Note: the PDK is modified. The flow below ran on IHP SG13G2 with a modified .lib file, in which the cells' delays, pin capacitances and power were randomly rescaled. The results are therefore not those of the original IHP SG13G2. The other PDK files (.lef, .gds, wire RC) are unchanged.

$ cat src/rtl/riscv_lsu_pkg.sv
// Shared encodings and the access-legality rule for the load/store unit.
package riscv_lsu_pkg;

  localparam logic [1:0] SZ_BYTE = 2'b00;
  localparam logic [1:0] SZ_HALF = 2'b01;
  localparam logic [1:0] SZ_WORD = 2'b10;

  typedef enum logic [1:0] {
    LSU_IDLE    = 2'b00,
    LSU_REQ     = 2'b01,
    LSU_WAIT_RV = 2'b10
  } lsu_state_e;

  // Natural alignment is required; size 2'b11 has no meaning.
  function automatic logic lsu_legal(input logic [1:0] size, input logic [1:0] addr_lo);
    logic ok;
    ok = 1'b0;
    case (size)
      SZ_BYTE: ok = 1'b1;
      SZ_HALF: ok = ~addr_lo[0];
      SZ_WORD: ok = (addr_lo == 2'b00);
      default: ok = 1'b0;
    endcase
    return ok;
  endfunction

endpackage

$ cat src/rtl/lsu_align.sv
// Byte-lane steering: store byte enables and lane replication, and
// load extraction with sign/zero extension.
module lsu_align
  import riscv_lsu_pkg::*;
(
  input  logic [1:0]  st_size,
  input  logic [1:0]  st_addr_lo,
  input  logic [31:0] st_wdata,
  input  logic [1:0]  ld_size,
  input  logic        ld_unsigned,
  input  logic [1:0]  ld_addr_lo,
  input  logic [31:0] ld_rdata,
  output logic [3:0]  st_be,
  output logic [31:0] st_lanes,
  output logic [31:0] ld_ext
);

  logic [31:0] ld_shift_s;

  // Store side: enables follow the byte offset, data is replicated on every lane.
  always_comb begin
    st_be    = 4'b0000;
    st_lanes = st_wdata;
    case (st_size)
      SZ_BYTE: begin
        st_be    = 4'b0001 << st_addr_lo;
        st_lanes = {4{st_wdata[7:0]}};
      end
      SZ_HALF: begin
        st_be    = 4'b0011 << st_addr_lo;
        st_lanes = {2{st_wdata[15:0]}};
      end
      SZ_WORD: begin
        st_be    = 4'b1111;
        st_lanes = st_wdata;
      end
      default: begin
        st_be    = 4'b0000;
        st_lanes = st_wdata;
      end
    endcase
  end

  // Load side: bring the addressed byte/half down to bit 0, then extend.
  always_comb begin
    ld_shift_s = ld_rdata >> {ld_addr_lo, 3'b000};
    ld_ext     = ld_rdata;
    case (ld_size)
      SZ_BYTE: ld_ext = ld_unsigned ? {24'h000000, ld_shift_s[7:0]}
                                    : {{24{ld_shift_s[7]}}, ld_shift_s[7:0]};
      SZ_HALF: ld_ext = ld_unsigned ? {16'h0000, ld_shift_s[15:0]}
                                    : {{16{ld_shift_s[15]}}, ld_shift_s[15:0]};
      SZ_WORD: ld_ext = ld_rdata;
      default: ld_ext = ld_rdata;
    endcase
  end

endmodule

$ cat src/rtl/load_store_unit.sv
// Load/store unit: one transaction at a time from execute to a req/gnt/rvalid
// data-memory port, with misaligned/illegal accesses rejected locally.
module load_store_unit
  import riscv_lsu_pkg::*;
#(
  parameter int ADDR_W = 32,
  parameter int DATA_W = 32
) (
  input  logic              clk,
  input  logic              rst,
  input  logic              ex_req_i,
  input  logic              ex_we_i,
  input  logic [1:0]        ex_size_i,
  input  logic              ex_unsigned_i,
  input  logic [ADDR_W-1:0] ex_addr_i,
  input  logic [DATA_W-1:0] ex_wdata_i,
  output logic              lsu_busy_o,
  output logic              lsu_done_o,
  output logic [DATA_W-1:0] lsu_rdata_o,
  output logic              lsu_err_o,
  output logic              data_req_o,
  input  logic              data_gnt_i,
  output logic [ADDR_W-1:0] data_addr_o,
  output logic              data_we_o,
  output logic [3:0]        data_be_o,
  output logic [DATA_W-1:0] data_wdata_o,
  input  logic              data_rvalid_i,
  input  logic [DATA_W-1:0] data_rdata_i
);

  lsu_state_e        state_r;
  logic              req_r;
  logic [ADDR_W-1:0] addr_r;
  logic              we_r;
  logic [3:0]        be_r;
  logic [DATA_W-1:0] wdata_r;
  logic [1:0]        size_r;
  logic              uns_r;
  logic [1:0]        addr_lo_r;
  logic              done_r;
  logic              err_r;
  logic [DATA_W-1:0] rdata_r;

  logic              legal_s;
  logic [3:0]        be_s;
  logic [DATA_W-1:0] lanes_s;
  logic [DATA_W-1:0] ext_s;

  assign legal_s = lsu_legal(ex_size_i, ex_addr_i[1:0]);

  // Store formatting uses the live execute inputs (captured at accept);
  // load extension uses the attributes latched with the request.
  lsu_align u_align (
    .st_size     (ex_size_i),
    .st_addr_lo  (ex_addr_i[1:0]),
    .st_wdata    (ex_wdata_i),
    .ld_size     (size_r),
    .ld_unsigned (uns_r),
    .ld_addr_lo  (addr_lo_r),
    .ld_rdata    (data_rdata_i),
    .st_be       (be_s),
    .st_lanes    (lanes_s),
    .ld_ext      (ext_s)
  );

  // Transaction FSM with all memory-side and result outputs registered.
  always_ff @(posedge clk) begin
    if (rst) begin
      state_r   <= LSU_IDLE;
      req_r     <= 1'b0;
      addr_r    <= {ADDR_W{1'b0}};
      we_r      <= 1'b0;
      be_r      <= 4'b0000;
      wdata_r   <= {DATA_W{1'b0}};
      size_r    <= 2'b00;
      uns_r     <= 1'b0;
      addr_lo_r <= 2'b00;
      done_r    <= 1'b0;
      err_r     <= 1'b0;
      rdata_r   <= {DATA_W{1'b0}};
    end else begin
      done_r <= 1'b0;
      err_r  <= 1'b0;
      case (state_r)
        LSU_IDLE: begin
          if (ex_req_i && legal_s) begin
            req_r     <= 1'b1;
            addr_r    <= {ex_addr_i[ADDR_W-1:2], 2'b00};
            we_r      <= ex_we_i;
            be_r      <= be_s;
            wdata_r   <= lanes_s;
            size_r    <= ex_size_i;
            uns_r     <= ex_unsigned_i;
            addr_lo_r <= ex_addr_i[1:0];
            state_r   <= LSU_REQ;
          end else if (ex_req_i) begin
            err_r <= 1'b1;
          end
        end
        LSU_REQ: begin
          if (data_gnt_i) begin
            req_r   <= 1'b0;
            state_r <= LSU_WAIT_RV;
          end
        end
        LSU_WAIT_RV: begin
          if (data_rvalid_i) begin
            done_r  <= 1'b1;
            if (!we_r) begin
              rdata_r <= ext_s;
            end
            state_r <= LSU_IDLE;
          end
        end
        default: begin
          req_r   <= 1'b0;
          state_r <= LSU_IDLE;
        end
      endcase
    end
  end

  assign lsu_busy_o   = (state_r != LSU_IDLE) | (ex_req_i & legal_s & (state_r == LSU_IDLE));
  assign lsu_done_o   = done_r;
  assign lsu_rdata_o  = rdata_r;
  assign lsu_err_o    = err_r;
  assign data_req_o   = req_r;
  assign data_addr_o  = addr_r;
  assign data_we_o    = we_r;
  assign data_be_o    = be_r;
  assign data_wdata_o = wdata_r;

endmodule

$ cat config.mk
export PLATFORM = ihp-sg13g2
export DESIGN_NAME = load_store_unit
export DESIGN_NICKNAME = d
export VERILOG_FILES = /design/src/rtl/riscv_lsu_pkg.sv /design/src/rtl/lsu_align.sv /design/src/rtl/load_store_unit.sv
export SDC_FILE = /design/constraint.sdc
export NUM_CORES = 1
export LEC_CHECK = 0
export ABC_AREA = 1
export BUFFER_PORTS_ARGS = -buffer_cell sg13g2_buf_4
export CAP_MARGIN = 10
export CORE_MARGIN = 22
export CORE_UTILIZATION = 57
export CTS_CLUSTER_DIAMETER = 50
export DETAILED_ROUTE_END_ITERATION = 16
export LIB_FILES = /design/modified/sg13g2_stdcell_typ_1p20V_25C.lib
export PLACE_DENSITY = 0.91
export SLEW_MARGIN = 30
export SYNTH_ARGS = -nofsm -noshare
export SYNTH_HDL_FRONTEND = slang
export SYNTH_SLANG_ARGS = --single-unit
$ cat constraint.sdc
create_clock -name clk -period 3 [get_ports clk]
set_clock_uncertainty 0.2 [all_clocks]
set_input_delay 0.6 -clock clk [delete_from_list [all_inputs] [get_ports clk]]
set_output_delay 0.6 -clock clk [all_outputs]
set_load 0.02 [all_outputs]
$ cat ihp-sg13g2_excerpts/config.mk
# Excerpt of ihp-sg13g2/config.mk
# The design's config.mk overrides what is set with ?=.
export DONT_USE_CELLS += \
sg13g2_lgcp_1 \
sg13g2_sighold \
sg13g2_slgcp_1 \
sg13g2_dfrbp_2
export IO_PLACER_V ?= Metal2
export IO_PLACER_H ?= Metal3
export CORE_MARGIN ?= 17.5
export PLACE_DENSITY ?= 0.65
export MIN_ROUTING_LAYER    ?= Metal2
export MAX_ROUTING_LAYER    ?= Metal5
$ cat ihp-sg13g2_excerpts/tech.lef
# Excerpt of ihp-sg13g2/lef/sg13g2_tech.lef
LAYER Metal2
  TYPE ROUTING ;
  DIRECTION VERTICAL ;
  PITCH 0.48 ;
  WIDTH 0.20 ;
END Metal2
LAYER Metal3
  TYPE ROUTING ;
  DIRECTION HORIZONTAL ;
  PITCH 0.42 ;
  WIDTH 0.20 ;
END Metal3
LAYER Metal4
  TYPE ROUTING ;
  DIRECTION VERTICAL ;
  PITCH 0.48 ;
  WIDTH 0.20 ;
END Metal4
LAYER Metal5
  TYPE ROUTING ;
  DIRECTION HORIZONTAL ;
  PITCH 0.42 ;
  WIDTH 0.20 ;
END Metal5
# Excerpt of ihp-sg13g2/lef/sg13g2_stdcell.lef
SITE CoreSite
  CLASS CORE ;
  SIZE 0.48 BY 3.78 ;
END CoreSite
$ cat ihp-sg13g2_excerpts/setRC.tcl
# Excerpt of ihp-sg13g2/setRC.tcl
# kohm/um and pF/um, for estimates until the routed wires are extracted.
set_layer_rc -layer Metal2 -resistance 2.53519E-03 -capacitance 1.69121E-04
set_layer_rc -layer Metal3 -resistance 1.54329E-03 -capacitance 1.82832E-04
set_layer_rc -layer Metal4 -resistance 6.31424E-04 -capacitance 1.66454E-04
set_layer_rc -layer Metal5 -resistance 6.84051E-04 -capacitance 8.57431E-05
set_wire_rc -signal -resistance 2.07259E-03 -capacitance 1.73072E-04
set_wire_rc -clock -resistance 2.48603E-03 -capacitance 1.44812E-04
$ cat ihp-sg13g2_excerpts/modified/cells.lib
/* Modified .lib (not the original IHP SG13G2 values) */
/* An excerpt, not the whole library; the values are the modified ones that the flow read. Cells:
   for some kinds of gate, the type with the most instances after synthesis. It also covers part of
   the worst setup path after synthesis. Some of that path's arcs have their delay table, with only
   the index points near the path's slews and loads. Where several tables fit an arc's edges, the
   slowest sets its delay; tables that set no delay on this path are left out. The other tables are
   samples, cut to their first index points. Other cells, attributes and tables are omitted. */
/* /design/modified/sg13g2_stdcell_typ_1p20V_25C.lib (modified) */
library (sg13g2_stdcell_typ_1p20V_25C) {
  delay_model : table_lookup;
  capacitive_load_unit (1,pf);
  leakage_power_unit : "1pW";
  time_unit : "1ns";
  voltage_unit : "1V";
  nom_voltage : 1.2;
  power_lut_template (POWER_7x7ds1) {
    variable_1 : input_transition_time;
    variable_2 : total_output_net_capacitance;
  }
  lu_table_template (TIMING_DELAY_7x7ds1) {
    variable_1 : input_net_transition;
    variable_2 : total_output_net_capacitance;
  }
  power_lut_template (passive_POWER_7x1ds1) {
    variable_1 : input_transition_time;
  }
  cell (sg13g2_a21oi_1) {
    area : 9.072;
    cell_leakage_power : 153.399;
    pin (Y) {
      direction : "output";
      function : "!((A1*A2)+B1)";
      timing () {
        related_pin : "B1";
        timing_sense : negative_unate;
        timing_type : combinational;
        when : "(A1 * !A2)";
        cell_fall (TIMING_DELAY_7x7ds1) {
          index_1 ("0.0186, 0.0966");
          index_2 ("0.001, 0.0234");
          values ( \
            "0.0347273, 0.115991", \
            "0.0687157, 0.188016" \
          );
        }
      }
      internal_power () {
        related_pin : "B1";
        rise_power (POWER_7x7ds1) {
          index_1 ("0.0186, 0.0966, 0.174");
          index_2 ("0.001, 0.0234, 0.039");
          values ( \
            "0.0025355, 0.00304138, 0.00299471", \
            "0.00246829, 0.00276001, 0.00281431", \
            "0.0026424, 0.00267346, 0.00274074" \
          );
        }
      }
    }
    pin (A1) {
      direction : "input";
      capacitance : 0.00304406;
    }
    pin (A2) {
      direction : "input";
      capacitance : 0.00307998;
    }
    pin (B1) {
      direction : "input";
      capacitance : 0.00290707;
    }
  }
  cell (sg13g2_and3_1) {
    area : 12.7008;
    cell_leakage_power : 124.663;
    pin (X) {
      direction : "output";
      function : "(A*B*C)";
      timing () {
        related_pin : "A";
        timing_sense : positive_unate;
        timing_type : combinational;
        cell_rise (TIMING_DELAY_7x7ds1) {
          index_1 ("0.0186, 0.0966");
          index_2 ("0.001, 0.0234");
          values ( \
            "0.14474, 0.266468", \
            "0.195937, 0.318487" \
          );
        }
      }
    }
    pin (A) {
      direction : "input";
      capacitance : 0.00190179;
    }
    pin (B) {
      direction : "input";
      capacitance : 0.00188581;
    }
    pin (C) {
      direction : "input";
      capacitance : 0.00189186;
    }
  }
  cell (sg13g2_buf_8) {
    area : 23.5872;
    cell_leakage_power : 1032.11;
    pin (X) {
      direction : "output";
      function : "A";
      timing () {
        related_pin : "A";
        timing_sense : positive_unate;
        timing_type : combinational;
        cell_fall (TIMING_DELAY_7x7ds1) {
          index_1 ("0.0186, 0.0966");
          index_2 ("0.001, 0.1872, 0.312");
          values ( \
            "0.0977132, 0.199305, 0.254668", \
            "0.155307, 0.258774, 0.31423" \
          );
        }
      }
    }
    pin (A) {
      direction : "input";
      capacitance : 0.00856578;
    }
  }
  cell (sg13g2_dfrbpq_1) {
    area : 48.9888;
    cell_leakage_power : 377.782;
    pin (Q) {
      direction : "output";
      function : "IQ";
      timing () {
        related_pin : "CLK";
        timing_sense : non_unate;
        timing_type : rising_edge;
        cell_rise (TIMING_DELAY_7x7ds1) {
          index_1 ("0.0186, 0.0966, 0.174");
          index_2 ("0.001, 0.0234, 0.039");
          values ( \
            "0.243847, 0.345627, 0.4132", \
            "0.302457, 0.405135, 0.472889", \
            "0.342501, 0.44499, 0.512727" \
          );
        }
      }
    }
    pin (CLK) {
      direction : "input";
      capacitance : 0.00265889;
      internal_power () {
        rise_power (passive_POWER_7x1ds1) {
          index_1 ("0.0186, 0.0966, 0.174");
          values ( \
            "0.0143608, 0.0138587, 0.013893" \
          );
        }
      }
    }
    pin (D) {
      direction : "input";
      capacitance : 0.00136284;
    }
    pin (RESET_B) {
      direction : "input";
      capacitance : 0.00488319;
    }
    ff (IQ,IQN) {
      clear : "RESET_B'";
      clocked_on : "CLK";
      next_state : "D";
    }
  }
  cell (sg13g2_inv_1) {
    area : 5.4432;
    cell_leakage_power : 52.2927;
    pin (Y) {
      direction : "output";
      function : "!(A)";
      timing () {
        related_pin : "A";
        timing_sense : negative_unate;
        timing_type : combinational;
        cell_rise (TIMING_DELAY_7x7ds1) {
          index_1 ("0.0186, 0.0966, 0.174");
          index_2 ("0.001, 0.0234");
          values ( \
            "0.0300245, 0.123949", \
            "0.0581568, 0.185973", \
            "0.0722106, 0.235104" \
          );
        }
      }
    }
    pin (A) {
      direction : "input";
      capacitance : 0.00237998;
    }
  }
  cell (sg13g2_mux2_1) {
    area : 18.144;
    cell_leakage_power : 229.095;
    pin (X) {
      direction : "output";
      function : "(!S*A0)+(S*A1)";
      timing () {
        related_pin : "A0";
        timing_sense : positive_unate;
        timing_type : combinational;
        cell_rise (TIMING_DELAY_7x7ds1) {
          index_1 ("0.0186, 0.0966");
          index_2 ("0.001, 0.0234, 0.039");
          values ( \
            "0.136862, 0.2592, 0.336098", \
            "0.198384, 0.321299, 0.398364" \
          );
        }
      }
    }
    pin (A0) {
      direction : "input";
      capacitance : 0.00258591;
    }
    pin (A1) {
      direction : "input";
      capacitance : 0.00268269;
    }
    pin (S) {
      direction : "input";
      capacitance : 0.00469679;
    }
  }
  cell (sg13g2_nand2_1) {
    area : 7.2576;
    cell_leakage_power : 87.7452;
    pin (Y) {
      direction : "output";
      function : "!(A*B)";
      timing () {
        related_pin : "A";
        timing_sense : negative_unate;
        timing_type : combinational;
        cell_fall (TIMING_DELAY_7x7ds1) {
          index_1 ("0.0186, 0.0966");
          index_2 ("0.001, 0.0234");
          values ( \
            "0.0397971, 0.163867", \
            "0.0698692, 0.218591" \
          );
        }
      }
    }
    pin (A) {
      direction : "input";
      capacitance : 0.00265506;
    }
    pin (B) {
      direction : "input";
      capacitance : 0.00273987;
    }
  }
  cell (sg13g2_nor2_1) {
    area : 7.2576;
    cell_leakage_power : 90.3866;
    pin (Y) {
      direction : "output";
      function : "!(A+B)";
    }
    pin (A) {
      direction : "input";
      capacitance : 0.00322312;
    }
    pin (B) {
      direction : "input";
      capacitance : 0.0030942;
    }
  }
  cell (sg13g2_nor2_2) {
    area : 10.8864;
    pin (Y) {
      direction : "output";
      function : "!(A+B)";
      timing () {
        related_pin : "A";
        timing_sense : negative_unate;
        timing_type : combinational;
        cell_rise (TIMING_DELAY_7x7ds1) {
          index_1 ("0.0186, 0.0966");
          index_2 ("0.001, 0.0234, 0.039");
          values ( \
            "0.0527888, 0.142312, 0.20309", \
            "0.0840557, 0.183443, 0.245288" \
          );
        }
      }
    }
    pin (A) {
      direction : "input";
      capacitance : 0.00615152;
    }
    pin (B) {
      direction : "input";
      capacitance : 0.00594058;
    }
  }
  cell (sg13g2_o21ai_1) {
    area : 9.072;
    cell_leakage_power : 94.98;
    pin (Y) {
      direction : "output";
      function : "!((A1+A2)*B1)";
      timing () {
        related_pin : "A2";
        timing_sense : negative_unate;
        timing_type : combinational;
        cell_rise (TIMING_DELAY_7x7ds1) {
          index_1 ("0.0186, 0.0966");
          index_2 ("0.001, 0.0234");
          values ( \
            "0.0731047, 0.270455", \
            "0.109872, 0.31499" \
          );
        }
      }
      internal_power () {
        related_pin : "B1";
        rise_power (POWER_7x7ds1) {
          index_1 ("0.0186, 0.0966, 0.174");
          index_2 ("0.001, 0.0234, 0.039");
          values ( \
            "0.00276182, 0.00359934, 0.00358691", \
            "0.00251171, 0.00321443, 0.00327798", \
            "0.00275352, 0.00297853, 0.0032009" \
          );
        }
      }
    }
    pin (A1) {
      direction : "input";
      capacitance : 0.00340527;
    }
    pin (A2) {
      direction : "input";
      capacitance : 0.00337401;
    }
    pin (B1) {
      direction : "input";
      capacitance : 0.00324173;
    }
  }
  cell (sg13g2_tiehi) {
    area : 7.2576;
    cell_leakage_power : 88.8411;
    pin (L_HI) {
      direction : "output";
      function : "1";
    }
  }
}
(results with the modified .lib)
The excerpt's cells in the synthesized netlist
{"cell": "o21ai_1", "n": 145, "total_area_um2": 1315.4}
{"cell": "inv_1", "n": 117, "total_area_um2": 636.9}
{"cell": "dfrbpq_1", "n": 109, "total_area_um2": 5339.8}
{"cell": "a21oi_1", "n": 105, "total_area_um2": 952.6}
{"cell": "nand2_1", "n": 78, "total_area_um2": 566.1}
{"cell": "nor2_1", "n": 29, "total_area_um2": 210.5}
{"cell": "buf_8", "n": 16, "total_area_um2": 377.4}
{"cell": "mux2_1", "n": 8, "total_area_um2": 145.2}
{"cell": "nor2_2", "n": 5, "total_area_um2": 54.4}
{"cell": "and3_1", "n": 1, "total_area_um2": 12.7}
{"cell": "tiehi", "n": 1, "total_area_um2": 7.3}
{"cell": "other types (16)", "n": 122, "total_area_um2": 1253.8}
{"cell": "all cells", "n": 736, "total_area_um2": 10871.9}

Worst setup path after synthesis, arc by arc
No wires, ideal clock.
{"block": "synth_launch", "path_type": "input to register", "port_arrival_ns": 0.6000}
{"cell": "nor2_2", "arc": "A -> Y", "edge_in_out": "fall -> rise", "input_slew_ns": 0.0000, "fanout": 2, "output_load_pF": 0.0054, "cell_delay_ns": 0.0624}
{"cell": "nand2_1", "arc": "A -> Y", "edge_in_out": "rise -> fall", "input_slew_ns": 0.0508, "fanout": 1, "output_load_pF": 0.0026, "cell_delay_ns": 0.0619}
{"cell": "nand2_1", "arc": "A -> Y", "edge_in_out": "fall -> rise", "input_slew_ns": 0.0446, "fanout": 2, "output_load_pF": 0.0054, "cell_delay_ns": 0.0576}
{"cell": "nand3_1", "arc": "A -> Y", "edge_in_out": "rise -> fall", "input_slew_ns": 0.0487, "fanout": 1, "output_load_pF": 0.0026, "cell_delay_ns": 0.0840}
{"cell": "buf_2", "arc": "A -> X", "edge_in_out": "fall -> fall", "input_slew_ns": 0.0724, "fanout": 2, "output_load_pF": 0.0120, "cell_delay_ns": 0.1566}
{"cell": "buf_8", "arc": "A -> X", "edge_in_out": "fall -> fall", "input_slew_ns": 0.0515, "fanout": 10, "output_load_pF": 0.0728, "cell_delay_ns": 0.1615}
{"cell": "buf_8", "arc": "A -> X", "edge_in_out": "fall -> fall", "input_slew_ns": 0.0671, "fanout": 10, "output_load_pF": 0.0318, "cell_delay_ns": 0.1505}
{"cell": "o21ai_1", "arc": "A2 -> Y", "edge_in_out": "fall -> rise", "input_slew_ns": 0.0449, "fanout": 1, "output_load_pF": 0.0030, "cell_delay_ns": 0.1032}
{"cell": "a21oi_1", "arc": "B1 -> Y", "edge_in_out": "rise -> fall", "input_slew_ns": 0.0894, "fanout": 1, "output_load_pF": 0.0014, "cell_delay_ns": 0.0675}
{"block": "synth_capture", "t_arrival_ns": 1.5053, "required_time_ns": 2.5746, "path_slack_ns": 1.0694}

(results with the modified .lib)
==> metrics.md <==
| Metric | Value |
|---|---|
| Critical-path top delay cell | `nand3_1` |
| Placed cells | `1074` |
| Clk Latency, worst-skew pair | `560 ps` |
| Port Buffer Count | `207` |
| R2r startpoint | `state_r[1]` |
| DRT antenna net count | `0` |
| Worst EP arrival | `2550 ps` |
| Failing checks | `fanout limit` |
| Crit. End Element | `flop` |
| DRT iter0 DRCs | `303` |
| Post-CTS Setup Inserts | `0` |
| Yosys top cell area share | `0.491` |
| Leading post-synthesis cells by cell area | `dfrbpq_1 49%, o21ai_1 12%, a21oi_1 8.8%` |
| Leak Pwr | `464 nW` |
| Clk pwr share | `0.205` |
| Fraction of power spent switching nets | `0.157` |
| N_diodes | `0` |
| Layout Cells excl Fill | `1094` |
| Global-route wire length before repair | `40.0 mm` |
| Routed WL | `26.4 mm` |
| Int Pwr | `3.39 mW` |
| Die area | `33200 um2` |
| Area Growth Syn to Fin | `36.9%` |
| Worst hold slack | `91.1 ps` |
| PostCTS Resize Cnt | `0` |
| Layout cell share with drive strength beyond 1 | `0.244` |
| Die height | `182 um` |
| Pwr Total | `4.02 mW` |
| Required time worst endpoint | `3170 ps` |
| Chip Width | `182 um` |
| Max_slew headroom | `0.770` |
| Sequential share of the synthesized area | `0.491` |
| Largest net degree at the start of global routing | `17` |
| Max-fanout violation count | `1` |
| Synth Area per Inst | `14.8 um2` |
| Worst Hold Launch | `rst` |
| Maximum buffer depth of the clock tree | `2` |
| Hold Path Cell Cnt | `2` |
| Peak supply drop | `5.01 mV` |
| Placer Congestion | `0.584` |
| Synth warn | `1` |
| Num ports | `210` |
| Maximum clock rate | `0.422 GHz` |
| Setup TNS | `0 ps` |
| TritonCTS clock tree | `built` |
| Crit Path Max Fanout | `8` |
| Initial antenna violation count | `0` |
| Status | `complete, but fails checks` |
| MaxCap Viol Count | `0` |
| R2R depth | `7` |
| Min-Delay Endpoint | `data_be_o[1]` |
| Final nets | `1198` |
| Combinational power share | `0.126` |
| Reg-to-Reg End | `lsu_rdata_o[14]` |
| Setup CP Type | `reg2reg` |
| Routed vias/inst | `5.32` |
| Final Cycle Share | `0.790` |
| Gr ovfl total | `0` |
| Post-DP HPWL | `22.1 mm` |
| Worst Setup Start Kind | `flop` |
| Synth area leader | `dfrbpq_1` |
| Placeable Area | `18700 um2` |
| Mapped Cells | `736` |
| CTS Hold Bufs | `0` |
| R2r setup slk | `630 ps` |
| Most common cell on crit path | `nor2_1` |
| Slew @ Worst Pin | `576 ps` |
| Vias in the first global route | `5902` |
| Clock Root Buffer | `buf_4` |
| FF+latch count, synth | `109` |
| H-tree depth | `4` |
| Slew Limit Fails | `0` |
| Worst-path clk slew | `60 ps` |
| Synth Flop Type | `dfrbpq_1` |
| RSZ-0062 raised after global routing | `false` |
| Slowest Stage Delay on Critical Path | `550 ps` |
| Global Route Usage Sum | `0.106` |
| Wire length per cell | `24.2 um` |
| Crit path time final | `2370 ps` |
| Worst min-delay path class | `in2reg` |
| Vias post-DR | `5825` |
| Reg power frac | `0.669` |
| Num CTS Buffers | `17` |
| Synthesized cell area | `10900 um2` |
| Final hold vios | `0` |
| Number of detailed-route iterations in the first pass | `4` |
| Yosys cell types | `27` |
| Crit-path cells | `inv_2 > nor2_1 > nand3_1 > buf_1 > buf_1 > nor2_1 > nor2_1` |
| Net Switching | `0.631 mW` |
| P per Cell Area | `270 nW/um2` |
| Initial Utilization | `0.580` |
| N_taps | `0` |
| DRC violations left | `0` |
| CTS Sinks | `109` |
| Row count | `36` |
| Synth cell count leaders | `145 x o21ai_1, 117 x inv_1, 109 x dfrbpq_1` |
| Most numerous cell in the Yosys netlist | `o21ai_1` |
| Final Setup Violations | `0` |
==> flip-flops by register name, summed over array words and instances, names as in the netlist <==
| name | count |
|---|---|
| data_be_o | 4 |
| data_wdata_o | 32 |
| state_r | 2 |
| addr_lo_r | 2 |
| lsu_done_o | 1 |
| data_we_o | 1 |
| data_addr_o | 30 |
| uns_r | 1 |
| lsu_err_o | 1 |
| data_req_o | 1 |
| lsu_rdata_o | 32 |
| size_r | 2 |
==> cells by family after synthesis <==
kind of cell,Yosys count,synth area share
AOI/OAI and AO/OA,251,0.210
buffers and inverters,185,0.145
DFF,109,0.491
muxes,8,0.0134
other,2,0.00134
and+or+nand+nor,181,0.140
==> power groups by stage <==
stage	clock, mW	combinational [mW]	sequential [mW]
after floorplan	0	0.244	2.77
after global placement	0	0.489	2.74
final	0.822	0.506	2.69
after detailed placement	0	0.499	2.74
after CTS	0.834	0.502	2.69
after global routing	0.884	0.549	2.69
==> cell type report <==
class,instances,area (um2)
fillers,802,3860
flip-flops and latches,109,5340
clock buffers,20,419
repair buffers,280,3580
inverters,134,789
tie cells,111,806
multi-input cells,440,3950
==> placed cells by master (no fill, tap or decap) <==
master	count
tiehi	109
nand2_1	78
tielo	2
a21o_1	1
buf_1	66
nand3_1	38
nand2b_2	10
buf_2	7
nand3b_1	1
nor2_1	29
nand2_2	1
o21ai_1	145
nand2b_1	17
nor3_1	1
dfrbpq_1	109
and3_1	1
inv_4	2
inv_1	117
inv_8	2
buf_4	209
mux2_1	8
buf_8	18
nor2_2	5
inv_2	13
a21oi_1	105
==> worst max-delay path, delay by kind of cell, from the launching register on <==
family	cells	cell delay [ps]
DFF	1	320
and+or+nand+nor	4	940
buffers and inverters	3	730
==> metal layers <==
layer   GRT usage  routed length [um]
Metal4    0.00258                 704
Metal2      0.276               14600
Metal5          0                   0
Metal3      0.160               11100
==> how the worst max path moves through the flow <==
stage / slack [ps] / endpoint / start / depth (start not counted)
floorplan: 1070 / size_r[1] / ex_addr_i[0] / 9
detailed placement: 450 / data_addr_o[6] / ex_addr_i[0] / 10
global route: 490 / lsu_rdata_o[13] / state_r[1] / 7
finish: 630 / lsu_rdata_o[14] / state_r[1] / 7
CTS: 670 / lsu_rdata_o[8] / state_r[1] / 7
global placement: 570 / lsu_rdata_o[9] / data_rvalid_i / 6
==> through the flow <==
step	setup WS, ps	util	cell area, um2
finish	629	0.794	14900
global route	490	0.794	14900
CTS	669	0.794	14900
detailed placement	455	0.771	14500
global placement	572	0.771	14500
floorplan	1070	-	11700
No activity file was read; power rests on OpenSTA's default activity.
